### src/rtl/booth_mul_arbiter.sv
// booth_mul_arbiter: radix-2 Booth multiplier shared by two requesters.
// Round-robin arbitration picks one request at a time. The block runs one
// Booth step per clock and returns the signed product tagged with the
// requester id.
//
// Optional feature macro: BOOTH_MUL_ARB_ZERO_SKIP_EN
//   When defined, a request with a zero operand skips the Booth steps and
//   completes one cycle after acceptance with rsp_z = 0.
//
// Ports:
//   clk, rst_n          clock, asynchronous active-low reset
//   req0_valid/ready    requester 0 handshake (ready is combinational)
//   req0_x, req0_y      requester 0 operands (signed multiplier, multiplicand)
//   req1_valid/ready    requester 1 handshake (ready is combinational)
//   req1_x, req1_y      requester 1 operands
//   rsp_valid/ready     product handshake
//   rsp_id              requester that issued the product
//   rsp_z               signed 2*WIDTH product
//   busy                high whenever the block is not idle
module booth_mul_arbiter #(
  parameter int unsigned WIDTH = 4
) (
  input  logic               clk,
  input  logic               rst_n,
  input  logic               req0_valid,
  output logic               req0_ready,
  input  logic [WIDTH-1:0]   req0_x,
  input  logic [WIDTH-1:0]   req0_y,
  input  logic               req1_valid,
  output logic               req1_ready,
  input  logic [WIDTH-1:0]   req1_x,
  input  logic [WIDTH-1:0]   req1_y,
  output logic               rsp_valid,
  input  logic               rsp_ready,
  output logic               rsp_id,
  output logic [2*WIDTH-1:0] rsp_z,
  output logic               busy
);

  localparam int unsigned PW    = 2 * WIDTH;
  localparam int unsigned CNT_W = $clog2(WIDTH + 1);
  localparam int unsigned IDX_W = (WIDTH > 1) ? $clog2(WIDTH) : 1;

  localparam logic [1:0] IDLE = 2'd0;
  localparam logic [1:0] BUSY = 2'd1;
  localparam logic [1:0] DONE = 2'd2;

  logic [1:0]       state;
  logic [1:0]       state_nxt;
  logic             last;
  logic [CNT_W-1:0] cnt;
  logic [WIDTH-1:0] x_r;
  logic [WIDTH-1:0] y_r;
  logic [WIDTH:0]   acc_hi;
  logic [WIDTH-1:0] acc_lo;
  logic             e;

  logic             grant1_c;
  logic             accept_c;
  logic [WIDTH-1:0] sel_x_c;
  logic [WIDTH-1:0] sel_y_c;
  logic             zero_c;
  logic             step_done_c;
  logic             xbit_c;
  logic [WIDTH:0]   y_ext_c;
  logic [WIDTH:0]   sum_c;

  // Arbitration, handshake and next-state decode.
  always_comb begin
    grant1_c    = 1'b0;
    accept_c    = 1'b0;
    req0_ready  = 1'b0;
    req1_ready  = 1'b0;
    sel_x_c     = req0_x;
    sel_y_c     = req0_y;
    zero_c      = 1'b0;
    step_done_c = (cnt == CNT_W'(WIDTH));
    state_nxt   = state;

    // req1 wins when it is alone, or on a tie when req0 was served last.
    grant1_c   = req1_valid & (~req0_valid | ~last);
    accept_c   = (state == IDLE) & (req0_valid | req1_valid);
    req0_ready = (state == IDLE) & req0_valid & ~grant1_c;
    req1_ready = (state == IDLE) & grant1_c;
    if (grant1_c) begin
      sel_x_c = req1_x;
      sel_y_c = req1_y;
    end

`ifdef BOOTH_MUL_ARB_ZERO_SKIP_EN
    zero_c = (sel_x_c == '0) | (sel_y_c == '0);
`else
    zero_c = 1'b0;
`endif

    case (state)
      IDLE: if (accept_c)    state_nxt = BUSY;
      BUSY: if (step_done_c) state_nxt = DONE;
      DONE: if (rsp_ready)   state_nxt = IDLE;
      default:               state_nxt = IDLE;
    endcase
  end

  // One Booth step: add/subtract sign-extended y on WIDTH+1 bits so the
  // most negative multiplicand needs no fixup.
  always_comb begin
    xbit_c  = 1'b0;
    y_ext_c = {y_r[WIDTH-1], y_r};
    sum_c   = acc_hi;
    if (!step_done_c) begin
      xbit_c = x_r[cnt[IDX_W-1:0]];
    end
    case ({xbit_c, e})
      2'b10:   sum_c = acc_hi - y_ext_c;
      2'b01:   sum_c = acc_hi + y_ext_c;
      default: sum_c = acc_hi;
    endcase
  end

  // State register.
  always_ff @(posedge clk or negedge rst_n) begin
    if (!rst_n) begin
      state <= IDLE;
    end else begin
      state <= state_nxt;
    end
  end

  // Datapath, pointer and registered outputs.
  always_ff @(posedge clk or negedge rst_n) begin
    if (!rst_n) begin
      last      <= 1'b1;
      cnt       <= '0;
      x_r       <= '0;
      y_r       <= '0;
      acc_hi    <= '0;
      acc_lo    <= '0;
      e         <= 1'b0;
      rsp_valid <= 1'b0;
      rsp_id    <= 1'b0;
      rsp_z     <= '0;
      busy      <= 1'b0;
    end else begin
      busy      <= (state_nxt != IDLE);
      rsp_valid <= (state_nxt == DONE);
      case (state)
        IDLE: begin
          if (accept_c) begin
            x_r    <= sel_x_c;
            y_r    <= sel_y_c;
            rsp_id <= grant1_c;
            last   <= grant1_c;
            acc_hi <= '0;
            acc_lo <= '0;
            e      <= 1'b0;
            // A zero operand starts with the counter exhausted, so the
            // cleared accumulator is published on the next edge.
            cnt    <= zero_c ? CNT_W'(WIDTH) : '0;
          end
        end
        BUSY: begin
          if (step_done_c) begin
            rsp_z <= PW'({acc_hi[WIDTH-1:0], acc_lo});
          end else begin
            acc_hi <= {sum_c[WIDTH], sum_c[WIDTH:1]};
            acc_lo <= {sum_c[0], acc_lo[WIDTH-1:1]};
            e      <= xbit_c;
            cnt    <= cnt + CNT_W'(1);
          end
        end
        default: begin
        end
      endcase
    end
  end

endmodule

### config.mk
export PLATFORM = ihp-sg13g2
export DESIGN_NAME = booth_mul_arbiter
export DESIGN_NICKNAME = d
export VERILOG_FILES = /design/src/rtl/booth_mul_arbiter.sv
export SDC_FILE = /design/constraint.sdc
export NUM_CORES = 1
export LEC_CHECK = 0
export BUFFER_PORTS_ARGS = -buffer_cell sg13g2_buf_1
export CELL_PAD_IN_SITES_DETAIL_PLACEMENT = 1
export CELL_PAD_IN_SITES_GLOBAL_PLACEMENT = 1
export CORE_MARGIN = 20
export CORE_UTILIZATION = 44
export CTS_CLUSTER_DIAMETER = 100
export CTS_CLUSTER_SIZE = 6
export DETAILED_ROUTE_END_ITERATION = 8
export PLACE_DENSITY = 0.85
export RECOVER_POWER = 100
export SYNTH_ARGS = -nofsm -noshare
export SYNTH_HDL_FRONTEND = slang
export SYNTH_SLANG_ARGS = --single-unit
### constraint.sdc
create_clock -name clk -period 1.8 [get_ports clk]
set_input_delay 0.36 -clock clk [delete_from_list [all_inputs] [get_ports clk]]
set_output_delay 0.36 -clock clk [all_outputs]
set_load 0.01 [all_outputs]
### ihp-sg13g2_excerpts/config.mk
# Excerpt of ihp-sg13g2/config.mk
# The design's config.mk overrides what is set with ?=.
export DONT_USE_CELLS += \
sg13g2_lgcp_1 \
sg13g2_sighold \
sg13g2_slgcp_1 \
sg13g2_dfrbp_2
export IO_PLACER_V ?= Metal2
export IO_PLACER_H ?= Metal3
export MIN_ROUTING_LAYER    ?= Metal2
export MAX_ROUTING_LAYER    ?= Metal5
### ihp-sg13g2_excerpts/tech.lef
# Excerpt of ihp-sg13g2/lef/sg13g2_tech.lef
LAYER Metal1
  TYPE ROUTING ;
  DIRECTION HORIZONTAL ;
  PITCH 0.42 ;
  WIDTH 0.16 ;
END Metal1
LAYER Metal2
  TYPE ROUTING ;
  DIRECTION VERTICAL ;
  PITCH 0.48 ;
  WIDTH 0.20 ;
END Metal2
LAYER Metal3
  TYPE ROUTING ;
  DIRECTION HORIZONTAL ;
  PITCH 0.42 ;
  WIDTH 0.20 ;
END Metal3
LAYER Metal4
  TYPE ROUTING ;
  DIRECTION VERTICAL ;
  PITCH 0.48 ;
  WIDTH 0.20 ;
END Metal4
LAYER Metal5
  TYPE ROUTING ;
  DIRECTION HORIZONTAL ;
  PITCH 0.42 ;
  WIDTH 0.20 ;
END Metal5
# Excerpt of ihp-sg13g2/lef/sg13g2_stdcell.lef
SITE CoreSite
  CLASS CORE ;
  SIZE 0.48 BY 3.78 ;
END CoreSite
### ihp-sg13g2_excerpts/setRC.tcl
# Excerpt of ihp-sg13g2/setRC.tcl
# Resistance in kohm and capacitance in pF, per um of wire. Final timing uses extracted values instead.
set_layer_rc -layer Metal2 -resistance 2.53519E-03 -capacitance 1.69121E-04
set_layer_rc -layer Metal3 -resistance 1.54329E-03 -capacitance 1.82832E-04
set_layer_rc -layer Metal4 -resistance 6.31424E-04 -capacitance 1.66454E-04
set_layer_rc -layer Metal5 -resistance 6.84051E-04 -capacitance 8.57431E-05
set_wire_rc -signal -resistance 2.07259E-03 -capacitance 1.73072E-04
set_wire_rc -clock -resistance 2.48603E-03 -capacitance 1.44812E-04
### ihp-sg13g2_excerpts/cells.lib
/* Excerpt of the cell library that the flow read, with its values unchanged. Cells: for some kinds
   of gate, the type with the most total area after synthesis of run 1. Some cells of the worst
   setup path after synthesis of run 1 are included. Some of that path's arcs have their delay
   table, with only the index points near the path's slews and loads. Where several tables fit an
   arc's edges, the slowest sets its delay; tables that set no delay on this path are left out.
   Other cells, attributes and tables are omitted. */
/* ihp-sg13g2/lib/sg13g2_stdcell_typ_1p20V_25C.lib */
library (sg13g2_stdcell_typ_1p20V_25C) {
  delay_model : table_lookup;
  capacitive_load_unit (1,pf);
  leakage_power_unit : "1pW";
  time_unit : "1ns";
  voltage_unit : "1V";
  nom_temperature : 25;
  nom_voltage : 1.2;
  operating_conditions (sg13g2_stdcell_typ_1p20V_25C) {
    process : 1;
    temperature : 25;
    voltage : 1.2;
  }
  lu_table_template (TIMING_DELAY_7x7ds1) {
    variable_1 : input_net_transition;
    variable_2 : total_output_net_capacitance;
  }
  cell (sg13g2_a221oi_1) {
    area : 14.5152;
    pin (Y) {
      direction : "output";
      function : "!((A1*A2)+(B1*B2)+C1)";
      timing () {
        related_pin : "A2";
        timing_sense : negative_unate;
        timing_type : combinational;
        when : "(A1 * !B1 * !B2 * !C1)";
        cell_fall (TIMING_DELAY_7x7ds1) {
          index_1 ("0.0186, 0.0966, 0.174");
          index_2 ("0.001, 0.0234");
          values ( \
            "0.0552026, 0.155315", \
            "0.0883934, 0.192661", \
            "0.112074, 0.226075" \
          );
        }
      }
    }
    pin (A1) {
      direction : "input";
      capacitance : 0.00296655;
      rise_capacitance : 0.00294125;
      fall_capacitance : 0.00299185;
    }
    pin (A2) {
      direction : "input";
      capacitance : 0.00300247;
      rise_capacitance : 0.00305076;
      fall_capacitance : 0.00295419;
    }
    pin (B1) {
      direction : "input";
      capacitance : 0.00292453;
      rise_capacitance : 0.00291621;
      fall_capacitance : 0.00293285;
    }
    pin (B2) {
      direction : "input";
      capacitance : 0.00302059;
      rise_capacitance : 0.00308525;
      fall_capacitance : 0.00295594;
    }
    pin (C1) {
      direction : "input";
      capacitance : 0.0028559;
      rise_capacitance : 0.00293337;
      fall_capacitance : 0.00277843;
    }
  }
  cell (sg13g2_and2_1) {
    area : 9.072;
    pin (X) {
      direction : "output";
      function : "(A*B)";
      timing () {
        related_pin : "B";
        timing_sense : positive_unate;
        timing_type : combinational;
        cell_fall (TIMING_DELAY_7x7ds1) {
          index_1 ("0.0186, 0.0966, 0.174");
          index_2 ("0.001, 0.0234, 0.039");
          values ( \
            "0.0614448, 0.117965, 0.153018", \
            "0.0973659, 0.155017, 0.190214", \
            "0.120862, 0.179861, 0.215178" \
          );
        }
      }
    }
    pin (A) {
      direction : "input";
      capacitance : 0.00254256;
      rise_capacitance : 0.00254437;
      fall_capacitance : 0.00254074;
    }
    pin (B) {
      direction : "input";
      capacitance : 0.00253612;
      rise_capacitance : 0.0025895;
      fall_capacitance : 0.00248274;
    }
  }
  cell (sg13g2_buf_8) {
    area : 23.5872;
    pin (X) {
      direction : "output";
      function : "A";
      timing () {
        related_pin : "A";
        timing_sense : positive_unate;
        timing_type : combinational;
        cell_rise (TIMING_DELAY_7x7ds1) {
          index_1 ("0.0186, 0.0966");
          index_2 ("0.001, 0.1872, 0.312");
          values ( \
            "0.0558704, 0.128711, 0.172578", \
            "0.0936785, 0.167695, 0.211413" \
          );
        }
      }
    }
    pin (A) {
      direction : "input";
      capacitance : 0.00856578;
      rise_capacitance : 0.00870885;
      fall_capacitance : 0.00842272;
    }
  }
  cell (sg13g2_dfrbpq_1) {
    area : 48.9888;
    cell_leakage_power : 510.516;
    pin (Q) {
      direction : "output";
      function : "IQ";
    }
    pin (CLK) {
      direction : "input";
      capacitance : 0.00276968;
      rise_capacitance : 0.00296935;
      fall_capacitance : 0.00253673;
    }
    pin (D) {
      direction : "input";
      capacitance : 0.00141962;
      rise_capacitance : 0.00140953;
      fall_capacitance : 0.00142972;
    }
    pin (RESET_B) {
      direction : "input";
      capacitance : 0.00508666;
      rise_capacitance : 0.00509659;
      fall_capacitance : 0.00507838;
    }
    ff (IQ,IQN) {
      clear : "RESET_B'";
      clocked_on : "CLK";
      next_state : "D";
    }
  }
  cell (sg13g2_mux2_1) {
    area : 18.144;
    cell_leakage_power : 246.339;
    pin (X) {
      direction : "output";
      function : "(!S*A0)+(S*A1)";
    }
    pin (A0) {
      direction : "input";
      capacitance : 0.00278055;
      rise_capacitance : 0.00282301;
      fall_capacitance : 0.00273808;
    }
    pin (A1) {
      direction : "input";
      capacitance : 0.00288461;
      rise_capacitance : 0.0029269;
      fall_capacitance : 0.00284232;
    }
    pin (S) {
      direction : "input";
      capacitance : 0.00505031;
      rise_capacitance : 0.00509659;
      fall_capacitance : 0.00500403;
    }
  }
  cell (sg13g2_nand2_1) {
    area : 7.2576;
    cell_leakage_power : 81.2456;
    pin (Y) {
      direction : "output";
      function : "!(A*B)";
    }
    pin (A) {
      direction : "input";
      capacitance : 0.00288593;
      rise_capacitance : 0.00292764;
      fall_capacitance : 0.00284422;
    }
    pin (B) {
      direction : "input";
      capacitance : 0.00297812;
      rise_capacitance : 0.00309603;
      fall_capacitance : 0.0028602;
    }
  }
  cell (sg13g2_nand4_1) {
    area : 10.8864;
    pin (Y) {
      direction : "output";
      function : "!(A*B*C*D)";
      timing () {
        related_pin : "C";
        timing_sense : negative_unate;
        timing_type : combinational;
        cell_fall (TIMING_DELAY_7x7ds1) {
          index_1 ("0.0966, 0.174");
          index_2 ("0.001, 0.0234");
          values ( \
            "0.10484, 0.287102", \
            "0.122763, 0.31317" \
          );
        }
      }
    }
    pin (A) {
      direction : "input";
      capacitance : 0.00287103;
      rise_capacitance : 0.00290247;
      fall_capacitance : 0.00283958;
    }
    pin (B) {
      direction : "input";
      capacitance : 0.00301034;
      rise_capacitance : 0.00310698;
      fall_capacitance : 0.00291369;
    }
    pin (C) {
      direction : "input";
      capacitance : 0.00302907;
      rise_capacitance : 0.00313842;
      fall_capacitance : 0.00291972;
    }
    pin (D) {
      direction : "input";
      capacitance : 0.00299934;
      rise_capacitance : 0.00312127;
      fall_capacitance : 0.00287742;
    }
  }
  cell (sg13g2_o21ai_1) {
    area : 9.072;
    pin (Y) {
      direction : "output";
      function : "!((A1+A2)*B1)";
      timing () {
        related_pin : "A2";
        timing_sense : negative_unate;
        timing_type : combinational;
        cell_rise (TIMING_DELAY_7x7ds1) {
          index_1 ("0.0966, 0.174");
          index_2 ("0.001, 0.0234, 0.039");
          values ( \
            "0.0878974, 0.251992, 0.359716", \
            "0.108542, 0.286795, 0.394957" \
          );
        }
      }
    }
    pin (A1) {
      direction : "input";
      capacitance : 0.00337155;
      rise_capacitance : 0.00346418;
      fall_capacitance : 0.00327892;
    }
    pin (A2) {
      direction : "input";
      capacitance : 0.0033406;
      rise_capacitance : 0.00352754;
      fall_capacitance : 0.00315366;
    }
    pin (B1) {
      direction : "input";
      capacitance : 0.00320963;
      rise_capacitance : 0.00329962;
      fall_capacitance : 0.00311964;
    }
  }
  cell (sg13g2_or3_1) {
    area : 12.7008;
    pin (X) {
      direction : "output";
      function : "(A+B+C)";
      timing () {
        related_pin : "B";
        timing_sense : positive_unate;
        timing_type : combinational;
        cell_rise (TIMING_DELAY_7x7ds1) {
          index_1 ("0.174, 0.3294");
          index_2 ("0.001, 0.0234");
          values ( \
            "0.126526, 0.195142", \
            "0.163857, 0.234807" \
          );
        }
      }
    }
    pin (A) {
      direction : "input";
      capacitance : 0.00259423;
      rise_capacitance : 0.00260481;
      fall_capacitance : 0.00258366;
    }
    pin (B) {
      direction : "input";
      capacitance : 0.00252763;
      rise_capacitance : 0.00256438;
      fall_capacitance : 0.00249088;
    }
    pin (C) {
      direction : "input";
      capacitance : 0.00240308;
      rise_capacitance : 0.00249939;
      fall_capacitance : 0.00230678;
    }
  }
}
# The excerpt's cells in the synthesized netlist of run 1
# synth_cell_usage
cell	n	area_um2
dfrbpq_1	33	1616.6
nand2_1	32	232.2
mux2_1	11	199.6
o21ai_1	22	199.6
a221oi_1	7	101.6
and2_1	6	54.4
nand4_1	3	32.7
buf_8	1	23.6
or3_1	1	12.7
types not in the excerpt (21)	82	783.5
total	198	3256.5

# Worst setup path after synthesis of run 1, arc by arc
# OpenSTA, ideal clock, no wires.
# synth_path_start
path_type	reg-to-reg
launch_clock_arrival_ns	0.0000
# synth_path_arcs
cell	pins	edges	input_slew_ns	fanout	output_load_pF	arc_delay_ns	t_out_ns
dfrbpq_1	CLK to Q	rise to rise	0.0000	1	0.0087	0.1698	0.1698
buf_8	A to X	rise to rise	0.0467	9	0.0323	0.0818	0.2516
nor2b_2	A to Y	rise to fall	0.0307	3	0.0081	0.0324	0.2840
a221oi_1	B2 to Y	fall to rise	0.0306	5	0.0139	0.2269	0.5109
or3_1	B to X	rise to rise	0.2404	2	0.0082	0.1647	0.6757
a221oi_1	A2 to Y	rise to fall	0.0501	5	0.0163	0.1382	0.8139
o21ai_1	A2 to Y	fall to rise	0.1402	2	0.0063	0.1400	0.9539
nand4_1	C to Y	rise to fall	0.1141	1	0.0025	0.1211	1.0750
and2_1	B to X	fall to fall	0.0786	1	0.0014	0.0902	1.1652
# synth_capture
arrival_time_ns	1.1652
t_required_ns	1.6829
slack_ns	0.5177

==> key figures, run 1 <==
Floorplan
  – # rows: 22
  – Tap Count: 0
  – Ports: 34
  – Die height: between 100 and 150 um
  – Core area: 7110 um^2
  – Initial Utilization: 45.8%
  – DIE AREA: 15900 um^2
  – Die Wd: 126 um

Power
  – Tot Pwr: 3.25 mW
  – P_leak: 208 nW
  – Worst IR Drop VDD: just over 6000 uV
  – Pwr dens: 887 nW/um^2

Clock tree
  – TritonCTS Sinks: 33
  – Root Buffer Master: buf_4
  – Clk buf depth: 2
  – Reg clk slew, reported paths: ~0.040 ns
  – H-tree levels: 3
  – Resized cells post-CTS: 0
  – Worst skew pair latency: 0.22 ns
  – Clock buffer count from CTS: 9
  – CTS tree: built
  – Setup Fix Bufs, Post-CTS: 0
  – Hold buffer count at CTS: 0

Synthesis
  – Yosys reg bits: 33
  – Net Count, Synth: 219
  – Primary FF master, synth: dfrbpq_1
  – Synth area leaders: dfrbpq_1, nand2_1, mux2_1
  – Average cell area after synthesis: 16.4 um^2
  – Post-synthesis cell count: ~200
  – Distinct cells, synth: 30
  – Synthesized area: ~3300 um^2
  – Cell taking the most area after synthesis: dfrbpq_1
  – Most common library cells after synthesis: dfrbpq_1, nand2_1, o21ai_1
  – Most used standard cell by instance count after synthesis: dfrbpq_1
  – Yosys warning count: 1
  – Share of the synthesized area in the top cell type: between 40% and 50%
  – Post-synthesis sequential area ratio: between 40% and 50%

Routing
  – Drt via density: 6.02
  – Post-Route WL: 6220 um
  – Routed length on Metal2: roughly 3300 um
  – Residual DRC: 0
  – DR pass1 iterations: 4
  – Post-route antenna net violation count: 0
  – Iter 0 DRT Violations: 58
  – WL/cell: 24.8 um
  – DR WL Metal4: 44 um
  – WL Metal3: 2900 um
  – Via count: about 1.5k

Cells and area
  – Number of fill cells in the layout: 499
  – N_diodes: 0
  – Final Util: 51.6%
  – Fin nets: 267
  – Layout cell share with drive strength beyond 1: 4.78%
  – Layout area overhead: 12.5%

Worst setup path
  – CP Max Fanout: 6
  – Crit. End Element: flip-flop
  – CP required: 1.91 ns
  – Arrival time worst endpoint: 1.69 ns
  – Cells on worst reg2reg path: 8
  – Crit Path Class: reg2reg
  – CP Launch Type: flip-flop

Place
  – Post-DP HPWL: 4980 um
  – I/O Buffers: 33
  – Placer Congestion: 0.551

Timing
  – Final Slew Violations: 0
  – Crit share post-route: ~87%
  – Worst slew pin tran: 0.359 ns
  – Final setup vio count: 0
  – Setup_tns: 0 ns
  – RSZ-0062 raised after global routing: no
  – Clk_skew: about 0.0027 ns
  – Fmax: 0.636 GHz
  – Final hold vios: 0
  – Pins over their fanout limit: 0
  – Rel. slew slack: between 80% and 90%
  – Fin crit period: 1.57 ns

Global routing
  – Initial antenna violation count: 0
  – First-pass GRT wire length: 10500 um
  – Gr ovfl total: 0
  – GRT Util Overall: under 10%
  – Vias in the first global route: 1621
  – Pin count of the biggest net entering global routing: 9

Status
  – Status: finished clean

Hold path
  – Hold path depth: 2
  – Worst hold path type: reg2reg

Run
  – Max-cap violations: 0
through the flow:
stage	setup slack (ns)	hold slack (ns)	std cells	instance area, um^2
floorplan	0.518	0.260	198	3260
global placement	0.359	0.270	235	3510
detailed placement	0.237	0.275	235	3510
CTS	0.233	0.286	251	3680
global route	0.0458	0.286	251	3670
finish	0.228	0.283	251	3670
cell families (layout without fill, tap and decap cells):
family | after synthesis | in the layout | share of synthesized area, %
simple gates | 78 | 78 | 20.2
compound gates | 44 | 44 | 14.3
flops | 33 | 33 | 49.6
buf+inv | 22 | 75 | 5.13
mux | 12 | 12 | 6.74
xor+xnor | 9 | 9 | 4.01
worst paths after layout:
check,end,slack [ns],start
max,acc_hi[3],0.23,cnt[1]
min,rsp_z[6],0.28,rsp_z[6]
max reg2reg,acc_hi[3],0.23,cnt[1]
min reg2reg,rsp_z[6],0.28,rsp_z[6]
max in group asynchronous,x_r[1],0.86,rst_n
min in group asynchronous,busy,0.41,rst_n
metal layers:
| layer | share of wire [%] | GRT usage, % |
|---|---|---|
| Metal2 | 53 | 15.1 |
| Metal3 | 47 | 9.60 |
| Metal4 | 0.71 | 0 |
| Metal5 | 0 | 0 |
layout make-up:
type | instances | area (um^2) | share of cell area (%)
Inverter | 11 | 59.9 | 1.63
Clock inverter | 7 | 38.1 | 1.04
Timing Repair Buffer | 48 | 348 | 9.50
Clock buffer | 9 | 131 | 3.56
Sequential cell | 33 | 1620 | 44.1
Multi-Input combinational cell | 143 | 1470 | 40.1
cells in the final DEF (no fill, tap or decap), types with 3 or more instances in the layout:
cell type | synthesis | layout
inv_1 | 11 | 18
nand3_1 | 4 | 4
buf_4 | 1 | 9
nor2_1 | 9 | 9
xnor2_1 | 8 | 8
nand2b_1 | 4 | 4
nor3_1 | 7 | 7
buf_1 | 7 | 48
nor2b_1 | 4 | 4
a21oi_1 | 3 | 3
or2_1 | 2 | 3
mux2_1 | 11 | 11
o21ai_1 | 22 | 22
dfrbpq_1 | 33 | 33
nand4_1 | 3 | 3
a21o_1 | 3 | 3
nand2_1 | 32 | 32
and2_1 | 6 | 6
a221oi_1 | 7 | 7
a22oi_1 | 9 | 9
state kept, by name (all words and copies together), names as in the netlist:
signal / flops
state: 1
rsp_id: 1
rsp_z: 8
last: 1
acc_hi: 4
rsp_valid: 1
busy: 1
acc_lo: 4
x_r: 4
y_r: 4
cnt: 3
e: 1
worst max-delay path, stage by stage, from the launching register on:
cell and delay [ns]:
dfrbpq_1 0.24, buf_1 0.14, mux2_2 0.21, nor2_1 0.15
or3_1 0.14, a221oi_1 0.18, o21ai_1 0.17, nand4_1 0.14
and2_1 0.10
report_power, final:
group	internal [mW]	switching (mW)
sequential	1.45	0.167
combinational	0.553	0.714
clock	0.194	0.176
(Power assumes the default switching activity.)
==> inputs of run 2 (changes only) <==
CORE_UTILIZATION = 39   (was 44)
PLACE_DENSITY = 0.77   (was 0.85)
==> run 2 against run 1 <==
  * Wire length rose by 2.2%
  * Sequential power hardly changed
  * Critical path type unchanged
  * First-iteration DRC count up 38%
  * Final cell count decreased by 0.40%
  * Die area up 8.7%
  * Global-route usage decreased by 0.63 points
  * Utilization shrank 5.5 points
  * Hold slack hardly changed
  * Largest power group unchanged
  * Non-clock buffer count fell by 1
  * Critical path depth fell by 1
==> key figures, run 2 (same netlist as run 1, synthesis figures left out) <==
Status
  – Status: finished clean

Global routing
  – Initial antenna violation count: 0 (unchanged)
  – Vias in the first global route: 1600 (-1.3%)
  – Pin count of the biggest net entering global routing: 9 (unchanged)
  – First-pass GRT wire length: 10200 um (-2.6%)
  – GRT Util Overall: 5.38% (-0.63 points)
  – Gr ovfl total: 0 (unchanged)

Routing
  – Iter 0 DRT Violations: 80 (+38%)
  – WL/cell: 25.4 um (+2.6%)
  – Residual DRC: 0 (unchanged)
  – Via count: 1535 (+1.6%)
  – Drt via density: 6.14 (+2.0%)
  – Post-Route WL: 6350 um (+2.2%)
  – Post-route antenna net violation count: 0 (unchanged)
  – DR pass1 iterations: 4 (unchanged)

Place
  – Worst slack, placed: 0.268 ns (+0.0308 ns)
  – Placer Congestion: 0.539 (-2.1%)
  – Post-DP HPWL: 5160 um (+3.5%)
  – Placed insts: 234 (-0.43%)
  – I/O Buffers: 33 (unchanged)

Timing
  – Worst slew pin tran: 0.331 ns (-0.0281 ns)
  – Fin crit period: 1.58 ns (+0.00531 ns)
  – Crit share post-route: 87.6% (+0.29 points)
  – WHS: 0.283 ns (-0.000467 ns)
  – Clk_skew: 0.00429 ns (+0.00155 ns)
  – Final hold vios: 0 (unchanged)
  – Fmax: 0.634 GHz (-0.34%)
  – Final Slew Violations: 0 (unchanged)
  – Pins over their fanout limit: 0 (unchanged)
  – PnR worst setup slack: 0.223 ns (-0.00530 ns)
  – RSZ-0062 raised after global routing: no
  – Rel. slew slack: 86.8% (+1.1 points)
  – Final setup vio count: 0 (unchanged)
  – Setup_tns: 0 ns (unchanged)

Run
  – Max-cap violations: 0 (unchanged)

Worst setup path
  – Crit path buf inv count: 2 (+1)
  – Crit-path slowest cell: nor2b_1
  – CP delay by family, top: simple AND/OR/NAND/NOR gates
  – Crit Path Class: reg2reg
  – CP required: 1.89 ns (-0.02 ns)
  – Cells on worst reg2reg path: 7 (-1)
  – Crit. End Element: flip-flop
  – CP Max Fanout: 6 (unchanged)
  – CP Cell Sequence: buf_1 > nor3_1 > nor2_1 > nor2b_1 > inv_1 > nand3_1 > nand4_1
  – Worst path depth: 7 (-1)
  – CP max stage delay: 0.31 ns (+0.07 ns)
  – CP Launch Type: flip-flop
  – Arrival time worst endpoint: 1.67 ns (-0.02 ns)

Cells and area
  – Layout area overhead: 12.3%
  – Flip-flop count of the largest register after layout: 8 (unchanged)
  – Commonest cells after routing, fill and taps aside: buf_1, dfrbpq_1, nand2_1, o21ai_1, inv_1
  – Layout cell share with drive strength beyond 1: 4.80% (+0.019 points)
  – Post-route insts no fill: 250 (-0.40%)
  – Fin nets: 266 (-0.37%)
  – Most common cell after layout, fill and taps aside: buf_1
  – Number of fill cells in the layout: 555 (+11%)
  – N_diodes: 0 (unchanged)
  – Largest reg by FF count: rsp_z

Clock tree
  – TritonCTS Sinks: 33 (unchanged)
  – H-tree levels: 3 (unchanged)
  – Worst skew pair latency: 0.22 ns (about the same)
  – Setup Fix Bufs, Post-CTS: 0 (unchanged)
  – Clock buffer count from CTS: 9 (unchanged)
  – Resized cells post-CTS: 0 (unchanged)
  – Root Buffer Master: buf_4
  – Reg clk slew, reported paths: 0.04 ns (about the same)
  – Clk buf depth: 2 (unchanged)
  – CTS tree: built
  – Hold buffer count at CTS: 0 (unchanged)

Power
  – Tot Pwr: 3.26 mW (+0.27%)
  – Pwr dens: 891 nW/um^2 (+0.47%)
  – Worst IR Drop VDD: 5780 uV (-4.6%)
  – P_leak: 262 nW (+26%)

Floorplan
  – DIE AREA: 17300 um^2 (+8.7%)
  – Die height: 131 um (+4.2%)
  – Ports: 34 (unchanged)
  – Initial Utilization: 41.1% (-4.8 points)
  – Tap Count: 0 (unchanged)
  – Core area: 7930 um^2 (+12%)
  – Die Wd: 131 um (+4.2%)
  – # rows: 23 (+4.5%)

Hold path
  – Hold path depth: 2 (unchanged)
  – Worst hold path type: reg2reg
==> run 2: cell count changes in the layout (fill, tap and decap cells not counted), sizes merged <==
cell / delta
buf: -1
==> run 2: through the flow <==
step	util [%]	area (um^2)
after global routing	46.1	3660
after CTS	46.2	3660
after global placement	44.1	3490
after detailed placement	44.1	3490
final	46.1	3660
after floorplan	-	3260
==> run 2: worst paths after layout <==
| kind | from | endpoint | slack, ns |
|---|---|---|---|
| max reg2reg | cnt[1] | acc_hi[2] | 0.22 |
| min | rsp_z[5] | rsp_z[5] | 0.28 |
| max in group asynchronous | rst_n | acc_lo[3] | 0.89 |
| min reg2reg | rsp_z[5] | rsp_z[5] | 0.28 |
| min in group asynchronous | rst_n | acc_hi[1] | 0.39 |
| max | cnt[1] | acc_hi[2] | 0.22 |
==> run 2: where the power goes <==
| part | switching, mW | total (mW) | internal [mW] |
|---|---|---|---|
| Sequential | 0.162 | 1.61 | 1.45 |
| Clock | 0.179 | 0.373 | 0.194 |
| Combinational | 0.730 | 1.28 | 0.549 |
==> run 2: area by class of cell <==
cell class / count / area, um^2 / area share, %
Timing Repair Buffer: 47 / 341 / 9.33
Clock inverter: 7 / 38.1 / 1.04
Sequential cell: 33 / 1620 / 44.2
Clock buffer: 9 / 131 / 3.57
Inverter: 11 / 59.9 / 1.64
Multi-Input combinational cell: 143 / 1470 / 40.2
==> run 2: routing by layer <==
metal	routed length, um	GRT usage (%)
Metal5	0	0
Metal4	126	0
Metal3	3030	8.70
Metal2	3190	13.4
==> run 2: worst register-to-register path, stage delays in order (launching register included) <==
cell	delay [ns]
dfrbpq_1	0.23
buf_1	0.12
nor3_1	0.19
nor2_1	0.19
nor2b_1	0.31
inv_1	0.22
nand3_1	0.08
nand4_1	0.11
==> inputs of run 3 (changes only) <==
ABC_AREA = 1   (was default)
CELL_PAD_IN_SITES_DETAIL_PLACEMENT = default   (was 1)
CELL_PAD_IN_SITES_GLOBAL_PLACEMENT = default   (was 1)
PLACE_DENSITY = 0.68   (was 0.77)
clock period = 1.4 ns   (was 1.8 ns; I/O delays follow)
==> run 3 against run 2 <==
  * Critical path depth rose by 5
  * Die area fell by 7.1%
  * Clock skew is 0.0011 ns lower
  * Critical path type unchanged
  * Largest cell class unchanged
  * Largest power group unchanged
==> key figures, run 3 <==
Routing
  – Residual DRC: 0 (unchanged)
  – WL/cell: 19.3 um (-24%)
  – Post-route antenna net violation count: 0 (unchanged)
  – DR pass1 iterations: 4 (unchanged)
  – Via count: 1326 (-14%)
  – Drt via density: 5.20 (-15%)
  – Post-Route WL: 4910 um (-23%)
  – Iter 0 DRT Violations: 38 (-53%)

Clock tree
  – TritonCTS Sinks: 33 (unchanged)
  – Root Buffer Master: buf_4
  – Reg clk slew, reported paths: 0.04 ns (about the same)
  – Clk buf depth: 2 (unchanged)
  – CTS tree: built
  – Clock buffer count from CTS: 9 (unchanged)
  – H-tree levels: 3 (unchanged)
  – Worst skew pair latency: 0.22 ns (about the same)

Timing
  – Fmax: 0.765 GHz (+21%)
  – Setup_tns: 0 ns (unchanged)
  – Final hold vios: 0 (unchanged)
  – Crit share post-route: 93.3% (+5.7 points)
  – Pins over their fanout limit: 0 (unchanged)
  – PnR worst setup slack: 0.0932 ns (-0.130 ns)
  – WHS: 0.217 ns (-0.0659 ns)
  – Rel. slew slack: 91.0% (+4.2 points)
  – RSZ-0062 raised after global routing: yes
  – Final setup vio count: 0 (unchanged)
  – Clk_skew: 0.00317 ns (-0.00112 ns)
  – Worst slew pin tran: 0.225 ns (-0.106 ns)
  – Final Slew Violations: 0 (unchanged)
  – Fin crit period: 1.31 ns (-0.270 ns)

Cells and area
  – Layout area overhead: 18.2%
  – Most common cell after layout, fill and taps aside: buf_1
  – Commonest cells after routing, fill and taps aside: buf_1, inv_1, nand2_1, dfrbpq_1, o21ai_1
  – Cell area after layout: 3460 um^2 (-5.4%)
  – Fin nets: 271 (+1.9%)
  – Flip-flop count of the largest register after layout: 8 (unchanged)
  – Largest reg by FF count: rsp_z
  – Layout cell share with drive strength beyond 1: 7.84% (+3.0 points)
  – N_diodes: 0 (unchanged)

Place
  – I/O Buffers: 33 (unchanged)
  – Placer Congestion: 0.531 (-1.6%)
  – Dpl cell area: 3260 um^2 (-6.7%)
  – Post-DP HPWL: 3920 um (-24%)
  – Worst slack, placed: 0.0401 ns (-0.228 ns)

Floorplan
  – Die Wd: 127 um (-3.6%)
  – # rows: 22 (-4.3%)
  – DIE AREA: 16000 um^2 (-7.1%)
  – Ports: 34 (unchanged)
  – Tap Count: 0 (unchanged)
  – Initial Utilization: 40.7% (-0.34 points)
  – Die height: 127 um (-3.6%)
  – Core area: 7190 um^2 (-9.4%)

Worst setup path
  – CP Launch Type: flip-flop
  – Arrival time worst endpoint: 1.40 ns (-0.27 ns)
  – CP Max Fanout: 6 (unchanged)
  – Crit. End Element: flip-flop
  – CP max stage delay: 0.22 ns (-0.09 ns)
  – Setup crit start: cnt[0]
  – FF-to-FF Start: cnt[0]
  – Crit Path Class: reg2reg
  – CP required: 1.50 ns (-0.39 ns)
  – Crit-path slowest cell: dfrbpq_2
  – Most used cell along the critical path: nand3_1
  – CP Cell Sequence: nand2_1 > nand3_1 > nand3_1 > nand2_2 > nand2_2 > xnor2_1 > xnor2_1 > nor2_2 > nor2b_1 > nand2_1 > nand3_1 > a21oi_1

Synthesis
  – Simple-Gate Fraction of Synth Area: 19.5% (-0.76 points)
  – Distinct cells, synth: 24 (-20%)
  – Yosys reg bits: 33 (unchanged)
  – Primary FF master, synth: dfrbpq_1
  – Post-synthesis cell count: 190 (-4.0%)
  – Most common library cells after synthesis: nand2_1, dfrbpq_1, inv_1
  – Most used standard cell by instance count after synthesis: nand2_1
  – Net Count, Synth: 211 (-3.7%)
  – Cell taking the most area after synthesis: dfrbpq_1
  – XOR/XNOR Fraction of Synth Area: 2.48% (-1.5 points)
  – Multiplexer share of the synthesized area: 1.24% (-5.5 points)
  – Share of the synthesized area in the top cell type: 55.2% (+5.6 points)
  – Average cell area after synthesis: 15.4 um^2 (-6.4%)
  – Largest family of logic cells by synthesized area: simple AND/OR/NAND/NOR gates
  – Yosys warning count: 1 (unchanged)
  – Post-synthesis sequential area ratio: 55.2% (+5.6 points)
  – Synthesized area: 2930 um^2 (-10%)
  – Synth area leaders: dfrbpq_1, nand2_1, o21ai_1
  – Post-synthesis compound-gate area fraction: 14.8% (+0.55 points)

Global routing
  – First-pass GRT wire length: 8110 um (-21%)
  – Vias in the first global route: 1402 (-12%)
  – Pin count of the biggest net entering global routing: 9 (unchanged)
  – Gr ovfl total: 0 (unchanged)
  – Initial antenna violation count: 0 (unchanged)
  – GRT Util Overall: 4.67% (-0.71 points)

Hold path
  – Worst hold path type: in2reg
  – Hold Crit Start: rsp_ready

Run
  – Max-cap violations: 0 (unchanged)

Power
  – Worst IR Drop VDD: 7740 uV (+34%)
  – P_leak: 245 nW (-6.7%)
  – Tot Pwr: 4.04 mW (+24%)
  – Pwr dens: 1170 nW/um^2 (+31%)

Status
  – Status: finished clean
run 3: cell types whose count changed after synthesis, moves of 3 or more:
| cell | previous run | this run |
|---|---|---|
| inv_1 | 11 | 29 |
| o21ai_1 | 22 | 27 |
| a21oi_1 | 3 | 7 |
| nor2_1 | 9 | 15 |
| nor3_1 | 7 | 1 |
| a221oi_1 | 7 | 0 |
| nor2b_1 | 4 | 1 |
| xnor2_1 | 8 | 3 |
| nand2_2 | 0 | 3 |
| nand3_1 | 4 | 9 |
| nand2_1 | 32 | 35 |
| buf_1 | 7 | 3 |
| and2_1 | 6 | 0 |
| mux2_1 | 11 | 2 |
run 3: kinds of logic (layout without fill, tap and decap cells):
kind of cell           Yosys count  after routing
AO/OA/AOI/OAI                   45             45
XOR/XNOR                         5              5
buffers and inverters           34             99
flip-flops                      33             33
multiplexers                     2              2
AND/OR/NAND/NOR                 71             71
run 3: layout make-up:
cell class                 count  area, um^2
fill                         440        3720
sequential                    33        1620
multi-input combinational    123        1120
timing repair buffer          52         379
inverter                      31         176
clock buffer                   9         131
clock inverter                 7        38.1
run 3: final timing paths:
path / slack [ns] / cells after the start / end
worst max-delay path: 0.09 / 12 / acc_hi[2]
worst min-delay path: 0.22 / 2 / rsp_valid
worst max register to register: 0.09 / 12 / acc_hi[2]
worst min register to register: 0.29 / 2 / rsp_z[1]
max in group asynchronous: 0.54 / 3 / cnt[0]
min in group asynchronous: 0.37 / 1 / acc_hi[2]
run 3: worst max-delay path, delay by kind of cell, from the launching register on:
| kind | cells | cell delay (ns) |
|---|---|---|
| AOI/OAI and AO/OA | 1 | 0.08 |
| DFF | 1 | 0.22 |
| xor gates and xnor gates | 2 | 0.28 |
| and+or+nand+nor | 9 | 0.61 |
run 3: routing by layer:
metal,vias up,track usage [%],wire [um]
Metal1,769,-,-
Metal2,545,11.2,2400
Metal3,12,7.85,2430
Metal4,0,0.0298,84
Metal5,-,0,0
run 3: repair_timing:
action	in CTS	in global routing
setup buffers	0	6
setup endpoints to repair	0	4
hold endpoints to repair	0	0
hold buffers	0	0
gates resized for setup	0	3
run 3: report_power, final:
group          internal [mW]  switching (mW)  total (mW)
sequential              1.91           0.178        2.08
combinational          0.614           0.869        1.48
clock                  0.250           0.225       0.476
total                   2.77            1.27        4.04
run 3: per-stage QoR:
stage               util [%]  cells
floorplan                  -    190
global placement        45.4    233
detailed placement      45.4    233
CTS                     47.7    249
global route            48.2    255
finish                  48.2    255
